The PDK used here is ASAP7 with modified .lib files: the timing, capacitance and power values were changed, while the .lef, .gds and wire RC files are unchanged. All results below are for the modified .lib, and differ from what the original PDK gives.

==> src/rtl/multiplier.sv <==
// Bus-slave 32x32 unsigned multiplier using a radix-2 shift-add datapath with a fixed
// 32-cycle execution time. Read data reflects the post-edge register state.
module multiplier (
  input  logic        clk,
  input  logic        reset_n,
  input  logic        S_sel,
  input  logic        S_wr,
  input  logic [7:0]  S_address,
  input  logic [31:0] S_din,
  output logic [31:0] S_dout,
  output logic        m_interrupt
);

  typedef enum logic [1:0] {
    ST_IDLE = 2'd0,
    ST_EXEC = 2'd1,
    ST_DONE = 2'd2
  } state_t;

  state_t      r_state, w_state_nxt;
  logic [31:0] r_opa, w_opa_nxt;
  logic [31:0] r_opb, w_opb_nxt;
  logic        r_int_en, w_int_en_nxt;
  logic        r_done, w_done_nxt;
  logic [63:0] r_a, w_a_nxt;
  logic [31:0] r_b, w_b_nxt;
  logic [63:0] r_prod, w_prod_nxt;
  logic [4:0]  r_cnt, w_cnt_nxt;
  logic [31:0] r_dout, w_rdata;

  logic w_wr, w_rd, w_addr_ok, w_start, w_clear, w_busy_nxt;

  assign w_wr      = S_sel & S_wr;
  assign w_rd      = S_sel & ~S_wr;
  assign w_addr_ok = (S_address[7:3] == 5'd0);
  assign w_start   = w_wr & w_addr_ok & (S_address[2:0] == 3'd3) & S_din[0];
  assign w_clear   = w_wr & w_addr_ok & (S_address[2:0] == 3'd4) & S_din[0];

  // Next-state and datapath; clear overrides every other event.
  always_comb begin
    w_state_nxt  = r_state;
    w_opa_nxt    = r_opa;
    w_opb_nxt    = r_opb;
    w_int_en_nxt = r_int_en;
    w_done_nxt   = r_done;
    w_a_nxt      = r_a;
    w_b_nxt      = r_b;
    w_prod_nxt   = r_prod;
    w_cnt_nxt    = r_cnt;
    if (w_clear) begin
      w_state_nxt = ST_IDLE;
      w_done_nxt  = 1'b0;
      w_opa_nxt   = 32'd0;
      w_opb_nxt   = 32'd0;
      w_a_nxt     = 64'd0;
      w_b_nxt     = 32'd0;
      w_prod_nxt  = 64'd0;
      w_cnt_nxt   = 5'd0;
    end else begin
      case (r_state)
        ST_IDLE, ST_DONE: begin
          if (w_wr && w_addr_ok) begin
            case (S_address[2:0])
              3'd0:    w_opa_nxt    = S_din;
              3'd1:    w_opb_nxt    = S_din;
              3'd2:    w_int_en_nxt = S_din[0];
              default: w_opa_nxt    = r_opa;
            endcase
          end else begin
            w_opa_nxt = r_opa;
          end
          if (w_start) begin
            w_a_nxt     = {32'd0, r_opa};
            w_b_nxt     = r_opb;
            w_prod_nxt  = 64'd0;
            w_cnt_nxt   = 5'd0;
            w_done_nxt  = 1'b0;
            w_state_nxt = ST_EXEC;
          end else begin
            w_state_nxt = r_state;
          end
        end
        ST_EXEC: begin
          if (r_b[0]) begin
            w_prod_nxt = r_prod + r_a;
          end else begin
            w_prod_nxt = r_prod;
          end
          w_a_nxt   = {r_a[62:0], 1'b0};
          w_b_nxt   = {1'b0, r_b[31:1]};
          w_cnt_nxt = r_cnt + 5'd1;
          if (r_cnt == 5'd31) begin
            w_state_nxt = ST_DONE;
            w_done_nxt  = 1'b1;
          end else begin
            w_state_nxt = ST_EXEC;
          end
        end
        default: w_state_nxt = ST_IDLE;
      endcase
    end
  end

  assign w_busy_nxt = (w_state_nxt == ST_EXEC);

  // Read mux over post-edge values so a status read on the final edge already sees done.
  always_comb begin
    w_rdata = 32'd0;
    if (w_rd && w_addr_ok) begin
      case (S_address[2:0])
        3'd0:    w_rdata = w_opa_nxt;
        3'd1:    w_rdata = w_opb_nxt;
        3'd2:    w_rdata = {31'd0, w_int_en_nxt};
        3'd5:    w_rdata = {30'd0, w_busy_nxt, w_done_nxt};
        3'd6:    w_rdata = w_prod_nxt[31:0];
        3'd7:    w_rdata = w_prod_nxt[63:32];
        default: w_rdata = 32'd0;
      endcase
    end else begin
      w_rdata = 32'd0;
    end
  end

  // State and datapath registers.
  always_ff @(posedge clk or negedge reset_n) begin
    if (!reset_n) begin
      r_state  <= ST_IDLE;
      r_opa    <= 32'd0;
      r_opb    <= 32'd0;
      r_int_en <= 1'b0;
      r_done   <= 1'b0;
      r_a      <= 64'd0;
      r_b      <= 32'd0;
      r_prod   <= 64'd0;
      r_cnt    <= 5'd0;
      r_dout   <= 32'd0;
    end else begin
      r_state  <= w_state_nxt;
      r_opa    <= w_opa_nxt;
      r_opb    <= w_opb_nxt;
      r_int_en <= w_int_en_nxt;
      r_done   <= w_done_nxt;
      r_a      <= w_a_nxt;
      r_b      <= w_b_nxt;
      r_prod   <= w_prod_nxt;
      r_cnt    <= w_cnt_nxt;
      r_dout   <= w_rdata;
    end
  end

  assign S_dout      = r_dout;
  assign m_interrupt = r_done & r_int_en;

endmodule

==> config.mk <==
export PLATFORM = asap7
export DESIGN_NAME = multiplier
export DESIGN_NICKNAME = d
export VERILOG_FILES = /design/src/rtl/multiplier.sv
export SDC_FILE = /design/constraint.sdc
export NUM_CORES = 1
export LEC_CHECK = 0
export BC_NLDM_LIB_FILES = /design/modified/asap7sc7p5t_AO_RVT_FF_nldm_211120.lib /design/modified/asap7sc7p5t_INVBUF_RVT_FF_nldm_220122.lib /design/modified/asap7sc7p5t_OA_RVT_FF_nldm_211120.lib /design/modified/asap7sc7p5t_SIMPLE_RVT_FF_nldm_211120.lib /design/modified/asap7sc7p5t_SEQ_RVT_FF_nldm_220123.lib
export BUFFER_PORTS_ARGS = -buffer_cell BUFx2_ASAP7_75t_R
export CELL_PAD_IN_SITES_DETAIL_PLACEMENT = 1
export CELL_PAD_IN_SITES_GLOBAL_PLACEMENT = 2
export CORE_MARGIN = 1
export CORE_UTILIZATION = 47
export CORNER = BC
export CTS_CLUSTER_DIAMETER = 40
export DETAILED_ROUTE_END_ITERATION = 6
export GPL_ROUTABILITY_DRIVEN = 0
export HOLD_SLACK_MARGIN = 8.0
export PLACE_DENSITY_LB_ADDON = 0.12
export RECOVER_POWER = 100
export SLEW_MARGIN = 15
export SYNTH_ARGS = -nofsm -noshare
export SYNTH_HDL_FRONTEND = slang
export SYNTH_SLANG_ARGS = --single-unit
==> constraint.sdc <==
# times in ps, capacitances in fF
create_clock -name clk -period 510 [get_ports clk]
set_input_delay 102 -clock clk [delete_from_list [all_inputs] [get_ports clk]]
set_output_delay 102 -clock clk [all_outputs]
set_load 1 [all_outputs]
==> asap7_excerpts/config.mk <==
# Some lines of asap7/config.mk
# The design's config.mk overrides what is set with ?=.
export DONT_USE_CELLS          = *x1p*_ASAP7* *xp*_ASAP7*
export DONT_USE_CELLS          += SDF* ICG*
export IO_PLACER_H             ?= M4
export IO_PLACER_V             ?= M5
export PLACE_DENSITY ?= 0.60
export MIN_ROUTING_LAYER       ?= M2
export MIN_CLK_ROUTING_LAYER   ?= M4
export MAX_ROUTING_LAYER       ?= M7
==> asap7_excerpts/tech.lef <==
# Some lines of asap7/lef/asap7_tech_1x_201209.lef
LAYER M2
  TYPE ROUTING ;
  DIRECTION HORIZONTAL ;
  WIDTH 0.018 ;
  PITCH 0.045 0.036 ;
END M2
LAYER M3
  TYPE ROUTING ;
  DIRECTION VERTICAL ;
  PITCH 0.036 ;
  WIDTH 0.018 ;
END M3
LAYER M4
  TYPE ROUTING ;
  DIRECTION HORIZONTAL ;
  PITCH 0.048 ;
  WIDTH 0.024 ;
END M4
LAYER M5
  TYPE ROUTING ;
  DIRECTION VERTICAL ;
  PITCH 0.048 ;
  WIDTH 0.024 ;
END M5
LAYER M6
  TYPE ROUTING ;
  DIRECTION HORIZONTAL ;
  PITCH 0.064 ;
  WIDTH 0.032 ;
END M6
LAYER M7
  TYPE ROUTING ;
  DIRECTION VERTICAL ;
  PITCH 0.064 ;
  WIDTH 0.032 ;
  TYPE ROUTING ;
  DIRECTION VERTICAL ;
END M7
# Some lines of asap7/lef/asap7sc7p5t_28_R_1x_220121a.lef
SITE asap7sc7p5t
  CLASS CORE ;
  SIZE 0.054 BY 0.270 ;
END asap7sc7p5t
==> asap7_excerpts/setRC.tcl <==
# Some lines of asap7/setRC.tcl
# kohm/um and fF/um, for estimates until the routed wires are extracted.
set_layer_rc -layer M2 -resistance 4.62311E-02 -capacitance 1.84542E-01
set_layer_rc -layer M3 -resistance 3.63251E-02 -capacitance 1.53955E-01
set_layer_rc -layer M4 -resistance 2.03083E-02 -capacitance 1.89434E-01
set_layer_rc -layer M5 -resistance 1.93005E-02 -capacitance 1.71593E-01
set_layer_rc -layer M6 -resistance 1.18619E-02 -capacitance 1.76146E-01
set_layer_rc -layer M7 -resistance 1.25311E-02 -capacitance 1.47030E-01
set_wire_rc -signal -resistance 3.23151E-02 -capacitance 1.73323E-01
set_wire_rc -clock -resistance 5.13971E-02 -capacitance 1.44549E-01
==> asap7_excerpts/modified/cells.lib <==
/* modified .lib: these are not the original PDK's values */
/* Excerpt of the modified library that the flow read. Cells: for some kinds of gate, the type with
   the most instances after synthesis of the first run. Some cells of the worst setup path after
   layout of the first run are included. Some of that path's arcs have their delay table, with only
   the index points near the path's slews and loads. Where several tables fit an arc's edges, the
   slowest sets its delay; tables that set no delay on this path are left out. Further tables are
   examples, with their first few index points only. Units and nominal conditions, the same in each
   file, are given once. Other cells, attributes and tables are omitted. */
/* /design/modified/asap7sc7p5t_AO_RVT_FF_nldm_211120.lib (modified) */
library (asap7sc7p5t_AO_RVT_FF_nldm_211120) {
  delay_model : table_lookup;
  capacitive_load_unit (1,ff);
  leakage_power_unit : "1pW";
  time_unit : "1ps";
  voltage_unit : "1V";
  input_threshold_pct_fall : 50;
  input_threshold_pct_rise : 50;
  nom_voltage : 0.77;
  output_threshold_pct_fall : 50;
  output_threshold_pct_rise : 50;
  slew_lower_threshold_pct_fall : 10;
  slew_lower_threshold_pct_rise : 10;
  slew_upper_threshold_pct_fall : 90;
  slew_upper_threshold_pct_rise : 90;
  lu_table_template (delay_template_7x7_x1) {
    variable_1 : input_net_transition;
    variable_2 : total_output_net_capacitance;
  }
  cell (AO21x1_ASAP7_75t_R) {
    area : 0.08748;
    leakage_power () {
      value : 80.3748;
    }
    pin (Y) {
      direction : output;
      function : "(A1 * A2) + (B)";
      timing () {
        related_pin : "A1";
        timing_sense : positive_unate;
        timing_type : combinational;
        cell_rise (delay_template_7x7_x1) {
          index_1 ("10, 20, 40");
          index_2 ("11.52, 23.04, 46.08");
          values ( \
            "30.0514, 51.4744, 94.2688", \
            "31.1806, 52.5962, 95.3935", \
            "32.7745, 54.2084, 97.0052" \
          );
        }
      }
    }
    pin (A1) {
      direction : input;
      capacitance : 0.502206;
      rise_capacitance : 0.502206;
      fall_capacitance : 0.495394;
    }
    pin (A2) {
      direction : input;
      capacitance : 0.51368;
      rise_capacitance : 0.51368;
      fall_capacitance : 0.513541;
    }
    pin (B) {
      direction : input;
      capacitance : 0.513915;
      rise_capacitance : 0.507723;
      fall_capacitance : 0.513915;
    }
  }
  cell (AO221x1_ASAP7_75t_R) {
    area : 0.1458;
    pin (Y) {
      direction : output;
      function : "(A1 * A2) + (B1 * B2) + (C)";
      timing () {
        related_pin : "C";
        timing_sense : positive_unate;
        timing_type : combinational;
        when : "(A1 * !A2 * B1 * !B2)";
        cell_fall (delay_template_7x7_x1) {
          index_1 ("5, 10, 20");
          index_2 ("0.72, 1.44");
          values ( \
            "14.8947, 16.7164", \
            "15.6932, 17.5215", \
            "17.2999, 19.123" \
          );
        }
      }
    }
    pin (A1) {
      direction : input;
      capacitance : 0.424762;
      rise_capacitance : 0.418673;
      fall_capacitance : 0.424762;
    }
    pin (A2) {
      direction : input;
      capacitance : 0.397072;
      rise_capacitance : 0.394768;
      fall_capacitance : 0.397072;
    }
    pin (B1) {
      direction : input;
      capacitance : 0.462052;
      rise_capacitance : 0.462041;
      fall_capacitance : 0.462052;
    }
    pin (B2) {
      direction : input;
      capacitance : 0.435445;
      rise_capacitance : 0.435445;
      fall_capacitance : 0.431334;
    }
    pin (C) {
      direction : input;
      capacitance : 0.432874;
      rise_capacitance : 0.426617;
      fall_capacitance : 0.432874;
    }
  }
  cell (AO32x1_ASAP7_75t_R) {
    area : 0.11664;
    pin (Y) {
      direction : output;
      function : "(A1 * A2 * A3) + (B1 * B2)";
      timing () {
        related_pin : "A2";
        timing_sense : positive_unate;
        timing_type : combinational;
        when : "(A1 * A3 * B1 * !B2)";
        cell_fall (delay_template_7x7_x1) {
          index_1 ("20, 40");
          index_2 ("0.72, 1.44");
          values ( \
            "16.8223, 18.5513", \
            "19.6457, 21.3983" \
          );
        }
      }
    }
    pin (A1) {
      direction : input;
      capacitance : 0.450306;
      rise_capacitance : 0.446337;
      fall_capacitance : 0.450306;
    }
    pin (A2) {
      direction : input;
      capacitance : 0.380487;
      rise_capacitance : 0.380487;
      fall_capacitance : 0.377774;
    }
    pin (A3) {
      direction : input;
      capacitance : 0.419133;
      rise_capacitance : 0.419133;
      fall_capacitance : 0.416204;
    }
    pin (B1) {
      direction : input;
      capacitance : 0.393586;
      rise_capacitance : 0.392979;
      fall_capacitance : 0.393586;
    }
    pin (B2) {
      direction : input;
      capacitance : 0.358902;
      rise_capacitance : 0.358902;
      fall_capacitance : 0.354744;
    }
  }
}
/* /design/modified/asap7sc7p5t_INVBUF_RVT_FF_nldm_220122.lib (modified) */
library (asap7sc7p5t_INVBUF_RVT_FF_nldm_211120) {
  lu_table_template (delay_template_7x7_x1) {
    variable_1 : input_net_transition;
    variable_2 : total_output_net_capacitance;
  }
  power_lut_template (power_template_7x7_x1) {
    variable_1 : input_transition_time;
    variable_2 : total_output_net_capacitance;
  }
  cell (BUFx2_ASAP7_75t_R) {
    area : 0.0729;
    leakage_power () {
      value : 101.765;
    }
    pin (Y) {
      direction : output;
      function : "A";
      timing () {
        related_pin : "A";
        timing_sense : positive_unate;
        timing_type : combinational;
        cell_fall (delay_template_7x7_x1) {
          index_1 ("5, 10, 20, 40, 80, 160");
          index_2 ("1.44, 2.88, 5.76, 11.52, 23.04, 46.08");
          values ( \
            "10.3142, 12.0162, 14.9542, 20.2995, 30.6627, 51.2865", \
            "11.5754, 13.2787, 16.1941, 21.5378, 31.9125, 52.5293", \
            "13.9821, 15.6921, 18.6096, 23.9208, 34.2898, 54.9203", \
            "17.6431, 19.4527, 22.4697, 27.8507, 38.2329, 58.8464", \
            "22.7413, 24.6923, 27.7923, 33.3223, 43.6769, 64.2579", \
            "29.8029, 31.9615, 35.3428, 40.9821, 51.3672, 71.9175" \
          );
        }
      }
      internal_power () {
        related_pin : "A";
        rise_power (power_template_7x7_x1) {
          index_1 ("5, 10");
          index_2 ("1.44, 2.88");
          values ( \
            "0.166727, 0.174336", \
            "0.161737, 0.168362" \
          );
        }
      }
    }
    pin (A) {
      direction : input;
      capacitance : 0.473174;
      rise_capacitance : 0.473174;
      fall_capacitance : 0.472899;
    }
  }
  cell (INVx1_ASAP7_75t_R) {
    area : 0.04374;
    leakage_power () {
      value : 45.3365;
    }
    pin (Y) {
      direction : output;
      function : "!A";
      timing () {
        related_pin : "A";
        timing_sense : negative_unate;
        timing_type : combinational;
        cell_rise (delay_template_7x7_x1) {
          index_1 ("5, 10");
          index_2 ("0.72, 1.44, 2.88");
          values ( \
            "5.40546, 7.46082, 11.4855", \
            "6.94372, 9.21103, 13.2176" \
          );
        }
      }
    }
    pin (A) {
      direction : input;
      capacitance : 0.560647;
      rise_capacitance : 0.560616;
      fall_capacitance : 0.560647;
    }
  }
}
/* /design/modified/asap7sc7p5t_OA_RVT_FF_nldm_211120.lib (modified) */
library (asap7sc7p5t_OA_RVT_FF_nldm_211120) {
  lu_table_template (delay_template_7x7_x1) {
    variable_1 : input_net_transition;
    variable_2 : total_output_net_capacitance;
  }
  cell (OA21x2_ASAP7_75t_R) {
    area : 0.10206;
    leakage_power () {
      value : 249.809;
    }
    pin (Y) {
      direction : output;
      function : "(A1 * B) + (A2 * B)";
      timing () {
        related_pin : "A1";
        timing_sense : positive_unate;
        timing_type : combinational;
        cell_rise (delay_template_7x7_x1) {
          index_1 ("5, 10");
          index_2 ("1.44, 2.88, 5.76");
          values ( \
            "12.9397, 15.0333, 18.6195", \
            "14.1488, 16.2429, 19.8263" \
          );
        }
      }
    }
    pin (A1) {
      direction : input;
      capacitance : 0.593623;
      rise_capacitance : 0.585715;
      fall_capacitance : 0.593623;
    }
    pin (A2) {
      direction : input;
      capacitance : 0.62255;
      rise_capacitance : 0.62255;
      fall_capacitance : 0.622484;
    }
    pin (B) {
      direction : input;
      capacitance : 0.610868;
      rise_capacitance : 0.610868;
      fall_capacitance : 0.604082;
    }
  }
}
/* /design/modified/asap7sc7p5t_SIMPLE_RVT_FF_nldm_211120.lib (modified) */
library (asap7sc7p5t_SIMPLE_RVT_FF_nldm_250407) {
  lu_table_template (delay_template_7x7) {
    variable_1 : input_net_transition;
    variable_2 : total_output_net_capacitance;
  }
  power_lut_template (power_template_7x7) {
    variable_1 : input_transition_time;
    variable_2 : total_output_net_capacitance;
  }
  cell (AND2x2_ASAP7_75t_R) {
    area : 0.08748;
    cell_leakage_power : 117.892;
    leakage_power () {
      value : 117.892;
    }
    pin (Y) {
      direction : output;
      function : "(A * B)";
      timing () {
        related_pin : "B";
        timing_sense : positive_unate;
        timing_type : combinational;
        cell_fall (delay_template_7x7) {
          index_1 ("5, 10");
          index_2 ("1.44, 2.88, 5.76");
          values ( \
            "8.77552, 10.1887, 12.5956", \
            "9.81005, 11.2234, 13.6324" \
          );
        }
      }
    }
    pin (A) {
      direction : input;
      capacitance : 0.429801;
      rise_capacitance : 0.429801;
      fall_capacitance : 0.421219;
    }
    pin (B) {
      direction : input;
      capacitance : 0.438528;
      rise_capacitance : 0.437866;
      fall_capacitance : 0.438528;
    }
  }
  cell (MAJx2_ASAP7_75t_R) {
    area : 0.13122;
    cell_leakage_power : 185.336;
    leakage_power () {
      value : 185.336;
    }
    pin (Y) {
      direction : output;
      function : "(A * B) + (A * C) + (B * C)";
      timing () {
        related_pin : "A";
        timing_sense : positive_unate;
        timing_type : combinational;
        cell_rise (delay_template_7x7) {
          index_1 ("5, 10, 20");
          index_2 ("1.44, 2.88, 5.76");
          values ( \
            "16.076, 18.5631, 22.818", \
            "17.4732, 19.9565, 24.2009", \
            "20.237, 22.7129, 26.9475" \
          );
        }
      }
    }
    pin (A) {
      direction : input;
      capacitance : 0.574277;
      rise_capacitance : 0.574277;
      fall_capacitance : 0.574011;
    }
    pin (B) {
      direction : input;
      capacitance : 1.08811;
      rise_capacitance : 1.0785;
      fall_capacitance : 1.08811;
    }
    pin (C) {
      direction : input;
      capacitance : 0.937042;
      rise_capacitance : 0.934824;
      fall_capacitance : 0.937042;
    }
  }
  cell (NAND2x1_ASAP7_75t_R) {
    area : 0.08748;
    cell_leakage_power : 141.664;
    leakage_power () {
      value : 141.664;
    }
    pin (Y) {
      direction : output;
      function : "(!A) + (!B)";
      timing () {
        related_pin : "A";
        timing_sense : negative_unate;
        timing_type : combinational;
        cell_rise (delay_template_7x7) {
          index_1 ("5, 10");
          index_2 ("0.72, 1.44");
          values ( \
            "4.80806, 6.04946", \
            "5.82427, 7.07308" \
          );
        }
      }
      internal_power () {
        related_pin : "B";
        rise_power (power_template_7x7) {
          index_1 ("5, 10");
          index_2 ("0.72, 1.44, 2.88");
          values ( \
            "0.183884, 0.201045, 0.216747", \
            "0.167713, 0.182602, 0.19992" \
          );
        }
      }
    }
    pin (A) {
      direction : input;
      capacitance : 1.17609;
      rise_capacitance : 1.17609;
      fall_capacitance : 1.13939;
    }
    pin (B) {
      direction : input;
      capacitance : 1.1778;
      rise_capacitance : 1.17604;
      fall_capacitance : 1.1778;
    }
  }
  cell (NOR2x1_ASAP7_75t_R) {
    area : 0.08748;
    cell_leakage_power : 67.4332;
    leakage_power () {
      value : 67.4332;
    }
    pin (Y) {
      direction : output;
      function : "(!A * !B)";
      timing () {
        related_pin : "A";
        timing_sense : negative_unate;
        timing_type : combinational;
        cell_rise (delay_template_7x7) {
          index_1 ("10, 20, 40");
          index_2 ("2.88, 5.76");
          values ( \
            "10.3697, 15.9295", \
            "12.1587, 17.7705", \
            "14.781, 21.1702" \
          );
        }
      }
    }
    pin (A) {
      direction : input;
      capacitance : 0.827974;
      rise_capacitance : 0.80009;
      fall_capacitance : 0.827974;
    }
    pin (B) {
      direction : input;
      capacitance : 0.839184;
      rise_capacitance : 0.839184;
      fall_capacitance : 0.837695;
    }
  }
  cell (OR2x2_ASAP7_75t_R) {
    area : 0.08748;
    cell_leakage_power : 117.479;
    leakage_power () {
      value : 117.479;
    }
    pin (Y) {
      direction : output;
      function : "(A) + (B)";
    }
    pin (A) {
      direction : input;
      capacitance : 0.568378;
      rise_capacitance : 0.555896;
      fall_capacitance : 0.568378;
    }
    pin (B) {
      direction : input;
      capacitance : 0.566322;
      rise_capacitance : 0.566322;
      fall_capacitance : 0.565756;
    }
  }
  cell (OR4x1_ASAP7_75t_R) {
    area : 0.10206;
    pin (Y) {
      direction : output;
      function : "(A) + (B) + (C) + (D)";
      timing () {
        related_pin : "D";
        timing_sense : positive_unate;
        timing_type : combinational;
        cell_fall (delay_template_7x7) {
          index_1 ("5, 10, 20");
          index_2 ("0.72, 1.44");
          values ( \
            "20.8915, 23.2512", \
            "21.5434, 23.9014", \
            "22.7785, 25.1429" \
          );
        }
      }
    }
    pin (A) {
      direction : input;
      capacitance : 0.650361;
      rise_capacitance : 0.650361;
      fall_capacitance : 0.648826;
    }
    pin (B) {
      direction : input;
      capacitance : 0.607509;
      rise_capacitance : 0.596123;
      fall_capacitance : 0.607509;
    }
    pin (C) {
      direction : input;
      capacitance : 0.606211;
      rise_capacitance : 0.593669;
      fall_capacitance : 0.606211;
    }
    pin (D) {
      direction : input;
      capacitance : 0.624139;
      rise_capacitance : 0.610503;
      fall_capacitance : 0.624139;
    }
  }
  cell (TIEHIx1_ASAP7_75t_R) {
    area : 0.04374;
    cell_leakage_power : 1.48754;
    leakage_power () {
      value : 1.48754;
    }
    pin (H) {
      direction : output;
      function : "1";
    }
  }
  cell (XOR2x2_ASAP7_75t_R) {
    area : 0.16038;
    cell_leakage_power : 230.271;
    leakage_power () {
      value : 230.271;
    }
    pin (Y) {
      direction : output;
      function : "(A * !B) + (!A * B)";
      timing () {
        related_pin : "A";
        timing_sense : non_unate;
        timing_type : combinational;
        cell_rise (delay_template_7x7) {
          index_1 ("5, 10, 20");
          index_2 ("1.44, 2.88, 5.76");
          values ( \
            "23.4709, 26.0977, 30.5693", \
            "24.9618, 27.5928, 32.0635", \
            "27.5547, 30.1879, 34.6614" \
          );
        }
      }
    }
    pin (A) {
      direction : input;
      capacitance : 0.85641;
      rise_capacitance : 0.790098;
      fall_capacitance : 0.85641;
    }
    pin (B) {
      direction : input;
      capacitance : 0.930296;
      rise_capacitance : 0.930296;
      fall_capacitance : 0.924672;
    }
  }
}
/* /design/modified/asap7sc7p5t_SEQ_RVT_FF_nldm_220123.lib (modified) */
library (asap7sc7p5t_SEQ_RVT_FF_nldm_220123) {
  lu_table_template (delay_template_7x7) {
    variable_1 : input_net_transition;
    variable_2 : total_output_net_capacitance;
  }
  power_lut_template (passive_power_template_7x1) {
    variable_1 : input_transition_time;
  }
  cell (DFFASRHQNx1_ASAP7_75t_R) {
    area : 0.37908;
    leakage_power () {
      value : 295.54;
    }
    pin (QN) {
      direction : output;
      function : "IQN";
      timing () {
        related_pin : "CLK";
        timing_sense : non_unate;
        timing_type : rising_edge;
        cell_rise (delay_template_7x7) {
          index_1 ("5, 10, 20");
          index_2 ("0.72, 1.44, 2.88");
          values ( \
            "33.2495, 36.4282, 41.6749", \
            "34.6131, 37.8009, 43.0501", \
            "37.0501, 40.2383, 45.487" \
          );
        }
      }
    }
    pin (CLK) {
      direction : input;
      capacitance : 0.543404;
      rise_capacitance : 0.543404;
      fall_capacitance : 0.543195;
      internal_power () {
        when : "(!D * !RESETN * !SETN * !QN)";
        rise_power (passive_power_template_7x1) {
          index_1 ("5, 10");
          values ( \
            "0.230805, 0.227465" \
          );
        }
      }
    }
    pin (D) {
      direction : input;
      capacitance : 0.673303;
      rise_capacitance : 0.673303;
      fall_capacitance : 0.670152;
    }
    pin (RESETN) {
      direction : input;
      capacitance : 0.867142;
      rise_capacitance : 0.867142;
      fall_capacitance : 0.864327;
    }
    pin (SETN) {
      direction : input;
      capacitance : 1.25762;
      rise_capacitance : 1.25508;
      fall_capacitance : 1.25762;
    }
    ff (IQN,IQNN) {
      clear : "!SETN";
      clocked_on : "CLK";
      next_state : "!D";
      preset : "!RESETN";
    }
  }
}
(results with the modified .lib)
* Use of the excerpt's cells after synthesis of the first run
** Cells by type
- BUFx2 :: count 269, area 19.610 um2
- DFFASRHQNx1 :: count 265, area 100.456 um2
- NAND2x1 :: count 170, area 14.872 um2
- AO21x1 :: count 160, area 13.997 um2
- INVx1 :: count 138, area 6.036 um2
- OA21x2 :: count 137, area 13.982 um2
- AND2x2 :: count 114, area 9.973 um2
- XOR2x2 :: count 74, area 11.868 um2
- AO32x1 :: count 63, area 7.348 um2
- OR2x2 :: count 57, area 4.986 um2
- NOR2x1 :: count 53, area 4.636 um2
- AO221x1 :: count 39, area 5.686 um2
- MAJx2 :: count 32, area 4.199 um2
- OR4x1 :: count 22, area 2.245 um2
- TIEHIx1 :: count 1, area 0.044 um2
- other types (31) :: count 681, area 86.503 um2
- total :: count 2275, area 306.442 um2

* Slew, load and delay along the final worst setup path of the first run
Extracted parasitics: loads include the wires, and delays are computed at the effective capacitance, not at the whole load.
** Launch
- Path type :: input-to-reg
- Input arrival :: 102.0 ps
** Arc by arc
- BUFx2 :: pins A->Y, edge in and out fall->fall, input wire delay 0.0 ps, input slew 0.1 ps, load 0.82 fF, cell delay 8.3 ps
- OR4x1 :: pins D->Y, edge in and out fall->fall, input wire delay 0.1 ps, input slew 4.2 ps, load 0.74 fF, cell delay 20.8 ps
- OR3x1 :: pins C->Y, edge in and out fall->fall, input wire delay 0.1 ps, input slew 8.1 ps, load 3.91 fF, cell delay 24.0 ps
- NOR2x1 :: pins A->Y, edge in and out fall->rise, input wire delay 0.8 ps, input slew 20.9 ps, load 4.30 fF, cell delay 14.9 ps
- AO21x1 :: pins A1->Y, edge in and out rise->rise, input wire delay 0.2 ps, input slew 22.4 ps, load 16.69 fF, cell delay 38.3 ps
- NOR2x1 :: pins B->Y, edge in and out rise->fall, input wire delay 5.6 ps, input slew 79.1 ps, load 31.38 fF, cell delay 70.5 ps
- BUFx2 :: pins A->Y, edge in and out fall->fall, input wire delay 10.9 ps, input slew 137.1 ps, load 16.46 fF, cell delay 40.1 ps
- AO32x1 :: pins A2->Y, edge in and out fall->fall, input wire delay 1.8 ps, input slew 39.7 ps, load 0.78 fF, cell delay 19.7 ps
- AO221x1 :: pins C->Y, edge in and out fall->fall, input wire delay 0.1 ps, input slew 7.2 ps, load 0.57 fF, cell delay 14.9 ps
- AO221x1 :: pins C->Y, edge in and out fall->fall, input wire delay 0.0 ps, input slew 6.7 ps, load 0.71 fF, cell delay 15.1 ps
- AND2x2 :: pins B->Y, edge in and out fall->fall, input wire delay 0.1 ps, input slew 6.8 ps, load 0.77 fF, cell delay 8.5 ps
** At the end point
- Data arrival time :: 397.0 ps
- Required time :: 555.7 ps
- Path slack :: 158.7 ps

(results with the modified .lib)
==> metrics.cfg, run 1 <==
[clocking]
holdBufCountCts = 0
clk_latency_ps = 54
clockBufferDepth = 3
cts-resized-gates = 0
clock-sinks = 265
cts_max_level = 1
cts_root_buf = BUFx8
clkTransAtPathRegs_ps = 12
postCtsSetupRepairBufs = 0
numCtsBuffers = 20
cts_tree = built

[setup_path]
cp_top_family = simple AND/OR/NAND/NOR gates
critPathArrivalTime_ps = 397
r2r_end = S_dout[18]
crit_path_max_incr_delay_ps = 71
path_max_fanout = 31
cp.buffers_inverters = 2
path_class = input pin to flip-flop
cp.required_ps = 556
cp_cell_sequence = BUFx2, OR4x1, OR3x1, NOR2x1, AO21x1, NOR2x1, BUFx2, AO32x1, AO221x1, AO221x1, AND2x2
reg2reg_depth = 13
r2r_slack_ps = 203
cp_slowest_cell = NOR2x1
startpoint_type = input pin
end_kind = flip-flop
r2r-start = r_a[1]

[sta]
tightestPinTransition_ps = 282.5
hold_viol = 0
fin_tns_setup_ps = 0
finalCritPeriodShare = 0.6888
setup_violations = 0
slew_viol_final = 0
fmax_mhz = 2847
fin_skew_ps = 6.762
worst_slack_ps = 158.7
slew_headroom = 0.1172
layout_min_cycle_time_ps = 351.3
rsz0062_at_grt = no

[layout]
multi_input_area_um2 = 175.7
syn_to_final_growth_pct = 3.411
fill_cells = 4234
nets = 2398
n_antenna_cell = 0
drive_gt1_frac = 0.3152
final_cell_mix = DFFASRHQNx1 (265), TIEHIx1 (265), NAND2x1 (170)
seq_area_um2 = 100.5

[detailed_routing]
wl_per_cell_um = 3.695
route.detailed.drc = 0
dr.pass1.iters = 7
viasPerCell = 9.044
ant_nets = 0
drt-initial-drc-count = 688
vias = 23542
wl_um = 9619

[yosys]
synth_cell_type_count = 46
synthAdderAreaFrac = 0.01437
syn_area_um2 = 306.4
synth_comb_area_leader = compound AO/OA/AOI/OAI gates
synth_compound_area_frac = 0.3026
syn_inst = 2275
yosysWarnings = 1
synth-seq-area-share = 0.3278
async_flop_share = 1.000
avgSynthCellArea_um2 = 0.1347
dominantRegCellSynth = DFFASRHQNx1
synth_xor_area_frac = 0.07427
yosys.area_share.simple = 0.1819
synth-seq-cells = 265

[run_status]
status = finished, final reports clean

[floorplan]
start_util = 0.4737
core-area_um2 = 646.9
die-area_um2 = 758.1
die_y_um = 27.53
std_cell_rows = 94
pin_count = 77
die_w_um = 27.53

[hold_path]
min_path_cells = 1
hold_start = r_b[19]
hold_end = r_b[19]
hold_class = flip-flop to flip-flop

[power_and_ir_drop]
leakagePower_uw = 0.3020
power_uw = 1391
peakVddDrop_v = 0.002758
power.density_nw_per_um2 = 4391

[flow_run]
drv_cap = 0

[global_routing]
grt_util_all_layers = 0.1474
grt_pass1_wl_um = 13590
grt_pass1_vias = 20296
overflow = 0
grt_max_degree = 76

[place]
dp_slack_ps = 142.9
port_buffers = 76
hpwl_um = 7188

## cell type report
class / instances / area share
inverter: 138 / 0.01905
timing repair buffer: 106 / 0.02503
clock buffer: 22 / 0.02162
multi-input combinational: 1557 / 0.5543
tie: 265 / 0.03658
tap: 236 / 0.02172
clock inverter: 14 / 0.004693
sequential: 265 / 0.3170
## where the power goes
part	switching [µW]	total (µW)	internal (µW)	leakage, µW
logic	178	283	105	0.244
registers	41.8	481	439	0.0490
clock network	329	627	298	0.00918
total	549	1390	842	0.302
## synthesized netlist by cell type (2+ instances only)
cell type | number | area, µm²
BUFx2 | 269 | 19.61
DFFASRHQNx1 | 265 | 100.5
NAND2x1 | 170 | 14.87
AO21x1 | 160 | 14.00
INVx1 | 138 | 6.036
OA21x2 | 137 | 13.98
AND2x2 | 114 | 9.973
OA211x2 | 93 | 10.85
AOI21x1 | 85 | 9.914
XOR2x2 | 74 | 11.87
OAI21x1 | 73 | 8.515
AND4x1 | 64 | 6.532
AO32x1 | 63 | 7.348
OR2x2 | 57 | 4.986
XNOR2x2 | 57 | 9.142
OAI22x1 | 54 | 7.873
NOR2x1 | 53 | 4.636
OR3x1 | 50 | 4.374
AND3x1 | 39 | 3.412
AO221x1 | 39 | 5.686
BUFx3 | 35 | 3.062
MAJx2 | 32 | 4.199
OR4x1 | 22 | 2.245
AOI211x1 | 16 | 2.799
OA31x2 | 16 | 3.499
NAND3x1 | 15 | 2.406
AO222x2 | 10 | 1.750
XNOR2x1 | 10 | 1.750
AOI221x1 | 9 | 1.837
AOI22x1 | 8 | 1.166
NOR3x1 | 8 | 1.283
AND5x1 | 6 | 0.6998
AO211x2 | 5 | 1.166
BUFx6f | 5 | 0.7290
OA22x2 | 5 | 0.7290
AO22x1 | 4 | 0.5249
AO31x2 | 3 | 0.6998
BUFx12f | 2 | 0.5249
BUFx4 | 2 | 0.2041
OR5x1 | 2 | 0.2333
## how the worst max path moves through the flow
stage | end | startpoint | slack [ps] | depth (start not counted)
2_1_floorplan | S_dout[26] | S_address[3] | 208 | 12
6_report | S_dout[11] | S_address[3] | 159 | 11
3_5_place_dp | S_dout[29] | S_address[3] | 143 | 11
3_3_place_gp | S_dout[29] | S_address[3] | 146 | 11
5_1_grt | S_dout[7] | S_address[3] | 159 | 10
4_1_cts | S_dout[29] | S_address[3] | 195 | 11
## sequential cells by signal (all words and copies together) (netlist names)
name      flops
r_opb        32
r_prod       64
r_done        1
r_cnt         5
S_dout       32
r_b          32
r_state       2
r_int_en      1
r_opa        32
r_a          64
## worst register-to-register path: cells and delay by family, from the launching register on
kind / cells / stage delay, ps
and+or+nand+nor: 2 / 39
DFF: 1 / 44
buffers and inverters: 1 / 16
xor gates and xnor gates: 1 / 26
adders and majority gates: 1 / 35
AOI/OAI and AO/OA: 8 / 134
## metal layers
layer	share of wire	vias up	routed length [µm]	GRT usage
M5	0.023	0	226	0.02411
M7	0	-	0	0
M4	0.11	152	1034	0.03863
M2	0.39	13851	3733	0.3613
M6	0	0	0	0
M1	-	7841	-	-
M3	0.48	1698	4625	0.2963
## through the flow
stage / utilization / std cells / hold slack (ps) / instance area [µm²]
2_1_floorplan: - / 2539 / 31.02 / 318.0
3_3_place_gp: 0.4778 / 2567 / 31.78 / 309.1
3_5_place_dp: 0.4778 / 2567 / 32.09 / 309.1
4_1_cts: 0.4907 / 2603 / 32.21 / 317.4
5_1_grt: 0.4899 / 2603 / 33.00 / 316.9
6_report: 0.4899 / 2603 / 32.08 / 316.9
## logic make-up (layout without fill, tap and decap cells)
kind of cell | count (synthesis) | in the layout
AO/OA/AOI/OAI | 782 | 782
adder cells (fa/ha/maj) | 33 | 33
buffers and inverters | 452 | 280
other | 1 | 265
XOR/XNOR | 141 | 141
flip-flops | 265 | 265
AND/OR/NAND/NOR | 601 | 601
No activity file was read; power rests on OpenSTA's default activity.
==> run 2, diff against run 1 <==
- CORE_UTILIZATION: 47 -> 43
- clock period: 510 -> 340 ps (I/O delays scaled with it)
(results with the modified .lib)
==> run 2 against run 1 <==
Effect of this change: total power rose by 51%; non-clock buffer count rose by 35; largest power group unchanged; sequential share of layout area fell by 0.40 points; sequential cell count is the same; sequential power grew 48%; critical path depth unchanged; register-to-register slack worse by 160 ps; utilization decreased by 3.4 points; worst setup slack worse by 120 ps; die area is 8.6% higher; combinational power up 56%; global-route usage is 0.55 points lower.
==> metrics.cfg, run 2 (synthesized netlist as in run 1, its figures left out) <==
[run_status]
status = finished, final reports clean  ; unchanged

[power_and_ir_drop]
peakVddDrop_v = 0.005022  ; was 0.002758 V
power_uw = 2107  ; was 1391 µW
leakagePower_uw = 0.3072  ; was 0.3020 µW
power.density_nw_per_um2 = 6567  ; was 4391 nW/µm²

[detailed_routing]
drt-initial-drc-count = 642  ; was 688
m3_length_um = 4782  ; was 4625 µm
m2_length_um = 3991  ; was 3733 µm
viasPerCell = 8.966  ; was 9.044
wl_per_cell_um = 3.806  ; was 3.695 µm
ant_nets = 0  ; unchanged
route.detailed.drc = 0  ; unchanged
wl_um = 10080  ; was 9619 µm
dr.pass1.iters = 4  ; was 7
dr_wl_m4_um = 1158  ; was 1034 µm
vias = 23743  ; was 23542

[floorplan]
pin_count = 77  ; unchanged
die-area_um2 = 823.4  ; was 758.1 µm²
die_y_um = 28.70  ; was 27.53 µm
die_w_um = 28.70  ; was 27.53 µm
std_cell_rows = 98  ; was 94
core-area_um2 = 704.4  ; was 646.9 µm²
start_util = 0.4350  ; was 0.4737

[layout]
biggestRegsByFlops = r_a (64), r_prod (64)  ; unchanged
final_cell_count_no_fill = 2648  ; was 2603
n_antenna_cell = 0  ; unchanged
final_cell_mix = DFFASRHQNx1 (265), TIEHIx1 (265), NAND2x1 (170)  ; unchanged
drive_gt1_frac = 0.3256  ; was 0.3152
fill_cells = 4485  ; was 4234
nets = 2433  ; was 2398
syn_to_final_growth_pct = 4.720  ; was 3.411%

[sta]
fmax_mhz = 3313
slew_headroom = 0.09461  ; was 0.1172
hold_viol = 0  ; unchanged
layout_min_cycle_time_ps = 301.8
rsz0062_at_grt = no  ; unchanged
tightestPinTransition_ps = 289.7  ; was 282.5 ps
setup_violations = 0  ; unchanged
fin_tns_setup_ps = 0  ; unchanged
slew_viol_final = 0  ; unchanged
fin_skew_ps = 6.483  ; was 6.762 ps
finalCritPeriodShare = 0.8877

[place]
hpwl_um = 7656  ; was 7188 µm
port_buffers = 76  ; unchanged
dp.cells = 2612  ; was 2567

[setup_path]
end_kind = flip-flop  ; unchanged
cp.required_ps = 387  ; was 556 ps
r2r_slack_ps = 45  ; was 203 ps
startpoint_type = input pin  ; unchanged
critPathArrivalTime_ps = 349  ; was 397 ps
path_max_fanout = 40  ; was 31
path_class = input pin to flip-flop  ; unchanged

[clocking]
cts-resized-gates = 0  ; unchanged
clock-sinks = 265  ; unchanged
cts_root_buf = BUFx8  ; unchanged
cts_max_level = 1  ; unchanged
clkTransAtPathRegs_ps = 11  ; was 12 ps
clk_latency_ps = 53  ; was 54 ps
numCtsBuffers = 20  ; unchanged
cts_tree = built  ; unchanged
clockBufferDepth = 3  ; unchanged
postCtsSetupRepairBufs = 0  ; unchanged
holdBufCountCts = 0  ; unchanged

[flow_run]
drv_cap = 0  ; unchanged

[hold_path]
hold_class = input pin to async pin  ; was flip-flop to flip-flop

[global_routing]
grt_max_degree = 71  ; was 76
overflow = 0  ; unchanged
grt_util_all_layers = 0.1419  ; was 0.1474
grt_pass1_vias = 20273  ; was 20296
grt_pass1_wl_um = 14100  ; was 13590 µm

## run 2: cell types whose count changed in the layout (fill, tap and decap cells not counted), sizes merged
cell / change
BUF: +35
CKINVDC: +2
INV: -2
## run 2: metal layers
layer	share of wire	GRT usage	vias up
M1	-	-	7913
M3	0.47	0.2787	1611
M2	0.40	0.3608	14115
M6	0	0	0
M4	0.11	0.03929	104
M5	0.014	0.01536	0
M7	0	0	-
## run 2: layout make-up
cell class / instances / area [µm²] / share of cell area
clock inverters: 14 / 1.997 / 0.006224
multi-input cells: 1557 / 175.7 / 0.5474
flip-flops and latches: 265 / 100.5 / 0.3130
well taps: 246 / 7.173 / 0.02235
inverters: 138 / 6.036 / 0.01881
tie cells: 265 / 11.59 / 0.03612
repair buffers: 141 / 11.14 / 0.03471
clock buffers: 22 / 6.853 / 0.02135
## run 2: metrics by stage
step / area (µm²) / hold WS, ps / util / worst slack, ps
2_1_floorplan: 318.0 / 31.02 / - / 72.13
3_3_place_gp: 312.9 / 31.70 / 0.4443 / 43.49
3_5_place_dp: 312.9 / 32.00 / 0.4443 / 42.23
4_1_cts: 321.8 / 13.26 / 0.4568 / 47.25
5_1_grt: 320.9 / 14.48 / 0.4556 / 37.54
6_report: 320.9 / 17.44 / 0.4556 / 38.17
## run 2: power breakdown
part	switching, µW	leakage [µW]	internal [µW]	total, µW
sequential	55.0	0.0490	658	713
clock	504	0.00933	449	953
combinational	280	0.249	161	441
total	839	0.307	1270	2110
## run 2: worst paths after layout
check                              from          to  cells past startpoint
max in group asynchronous       reset_n    r_opa[7]                      3
min                             reset_n      r_a[7]                      1
max reg2reg                   r_prod[1]  S_dout[18]                     13
max                        S_address[3]  S_dout[10]                     11
min reg2reg                     r_b[27]     r_b[27]                      1
min in group clk                   S_wr   S_dout[4]                      2
## run 2: critical path, stage by stage
cell     delay (ps)
BUFx2             8
OR4x1            21
OR3x1            24
OR3x1            30
OR4x1            25
BUFx2            19
BUFx2            36
OA211x2          39
AO222x2          22
AO221x1          15
AND2x2            8
==> run 3, diff against run 2 <==
- RECOVER_POWER: 100 -> not set
(results with the modified .lib)
==> run 3 against run 2 <==
Effect of this change: utilization grew 0.13 points; critical path depth grew 2; register-to-register slack hardly changed; via count grew 0.41%; largest power group unchanged; die area did not move; cell area rose by 0.28%; first-iteration DRC count fell by 3.9%; worst setup slack gained 7.3 ps; clock power hardly changed; fmax up 2.5%; clock-buffer cell count stayed put; wire length about the same.
==> metrics.cfg, run 3 (synthesized netlist as in run 1, its figures left out) <==
[global_routing]
grt_util_all_layers = 0.1419  ; unchanged
grt_max_degree = 71  ; unchanged
overflow = 0  ; unchanged
grt_pass1_vias = 20273  ; unchanged
grt_pass1_wl_um = 14100  ; unchanged

[sta]
tightestPinTransition_ps = 235.6  ; was 289.7 ps
setup_violations = 0  ; unchanged
fin_tns_setup_ps = 0  ; unchanged
rsz0062_at_grt = no  ; unchanged
layout_min_cycle_time_ps = 294.5  ; was 301.8 ps
slew_headroom = 0.2637  ; was 0.09461
fin_skew_ps = 6.909  ; was 6.483 ps
hold_viol = 0  ; unchanged
finalCritPeriodShare = 0.8661  ; was 0.8877
fmax_mhz = 3396  ; was 3313 MHz
slew_viol_final = 0  ; unchanged

[detailed_routing]
wl_um = 10070  ; was 10080 µm
dr.pass1.iters = 4  ; unchanged
route.detailed.drc = 0  ; unchanged
drt-initial-drc-count = 617  ; was 642
ant_nets = 0  ; unchanged
wl_per_cell_um = 3.804  ; was 3.806 µm
vias = 23841  ; was 23743
viasPerCell = 9.003  ; was 8.966

[floorplan]
die_y_um = 28.70  ; unchanged
start_util = 0.4350  ; unchanged
die-area_um2 = 823.4  ; unchanged
die_w_um = 28.70  ; unchanged
core-area_um2 = 704.4  ; unchanged
std_cell_rows = 98  ; unchanged
pin_count = 77  ; unchanged

[place]
port_buffers = 76  ; unchanged
hpwl_um = 7656  ; unchanged
dp.cells = 2612  ; unchanged
dpl-instance-area_um2 = 312.9  ; unchanged

[clocking]
cts_root_buf = BUFx8  ; unchanged
clkTransAtPathRegs_ps = 13  ; was 11 ps
clockBufferDepth = 3  ; unchanged
postCtsSetupRepairBufs = 0  ; unchanged
clock-sinks = 265  ; unchanged
cts_max_level = 1  ; unchanged
cts-resized-gates = 0  ; unchanged
numCtsBuffers = 20  ; unchanged
holdBufCountCts = 0  ; unchanged
clk_latency_ps = 54  ; was 53 ps
cts_tree = built  ; unchanged

[power_and_ir_drop]
leakagePower_uw = 0.3096  ; was 0.3072 µW
power.density_nw_per_um2 = 6551  ; was 6567 nW/µm²
peakVddDrop_v = 0.005023  ; was 0.005022 V

[setup_path]
startpoint_type = flip-flop  ; was input pin
path_max_fanout = 4  ; was 40
end_kind = flip-flop  ; unchanged
r2r_end = S_dout[18]  ; unchanged
critPathArrivalTime_ps = 332  ; was 349 ps
path_class = flip-flop to flip-flop  ; was input pin to flip-flop
r2r-start = r_a[0]  ; was r_prod[1]
r2r_slack_ps = 46  ; was 45 ps
reg2reg_depth = 13  ; unchanged
cp.required_ps = 378  ; was 387 ps

[layout]
syn_to_final_growth_pct = 5.010  ; was 4.720%
biggestRegsByFlops = r_a (64), r_prod (64)  ; unchanged
final_cell_mix = DFFASRHQNx1 (265), TIEHIx1 (265), NAND2x1 (170)  ; unchanged
drive_gt1_frac = 0.3264  ; was 0.3256
n_antenna_cell = 0  ; unchanged
design_area_um2 = 321.8  ; was 320.9 µm²
final_cell_count_no_fill = 2648  ; unchanged
nets = 2433  ; unchanged

[flow_run]
drv_cap = 0  ; unchanged

[run_status]
status = finished, final reports clean  ; unchanged

[hold_path]
hold_class = input pin to async pin  ; unchanged

==> run 3: power breakdown <==
group,total [µW],switching (µW),internal [µW]
clock network,953,504,449
registers,713,55.1,658
logic,442,280,162
==> run 3: cell type report <==
| type | instances | area, µm² |
|---|---|---|
| Fill cell | 4482 | 382.6 |
| Multi-Input combinational cell | 1557 | 175.7 |
| Sequential cell | 265 | 100.5 |
| Timing Repair Buffer | 141 | 11.96 |
| Tie cell | 265 | 11.59 |
| Tap cell | 246 | 7.173 |
| Clock buffer | 22 | 6.853 |
| Inverter | 138 | 6.036 |
| Clock inverter | 14 | 1.997 |
==> run 3: routing by layer <==
layer | global-route usage | vias up | wire length, µm
M4 | 0.03929 | 104 | 1176
M2 | 0.3608 | 14168 | 3973
M5 | 0.01536 | 0 | 145
M6 | 0 | 0 | 0
M7 | 0 | - | 0
M1 | - | 7912 | -
M3 | 0.2787 | 1657 | 4778
==> run 3: stage by stage <==
step                      setup slack [ps]  utilization  power (µW)  hold slack (ps)
final                                45.51       0.4568        2108            15.24
after detailed placement             42.23       0.4443        1158            32.00
after global routing                 37.54       0.4568        2171            11.87
after CTS                            47.25       0.4568        2108            13.26
after floorplan                      72.13            -        1066            31.02
after global placement               43.49       0.4443        1154            31.70
==> run 3: worst max-delay path by stage <==
stage | startpoint | to | cells past startpoint | slack, ps
final | r_a[0] | S_dout[18] | 13 | 46
after global routing | r_a[1] | S_dout[18] | 13 | 38
after CTS | r_a[0] | S_dout[18] | 13 | 47
after detailed placement | S_address[3] | S_dout[15] | 11 | 42
after global placement | S_address[3] | S_dout[15] | 11 | 43
after floorplan | S_address[3] | S_dout[26] | 12 | 72
==> run 3: critical path, stage by stage (launching register included) <==
cell         delay (ps)
DFFASRHQNx1          45
NOR2x1               11
FAx1                 30
OAI21x1              11
AO221x1              25
AND4x1               15
OA31x2               17
OA211x2              21
OR3x1                22
AO21x1               12
XOR2x2               25
OA21x2               13
OA21x2               13
OA21x2               12
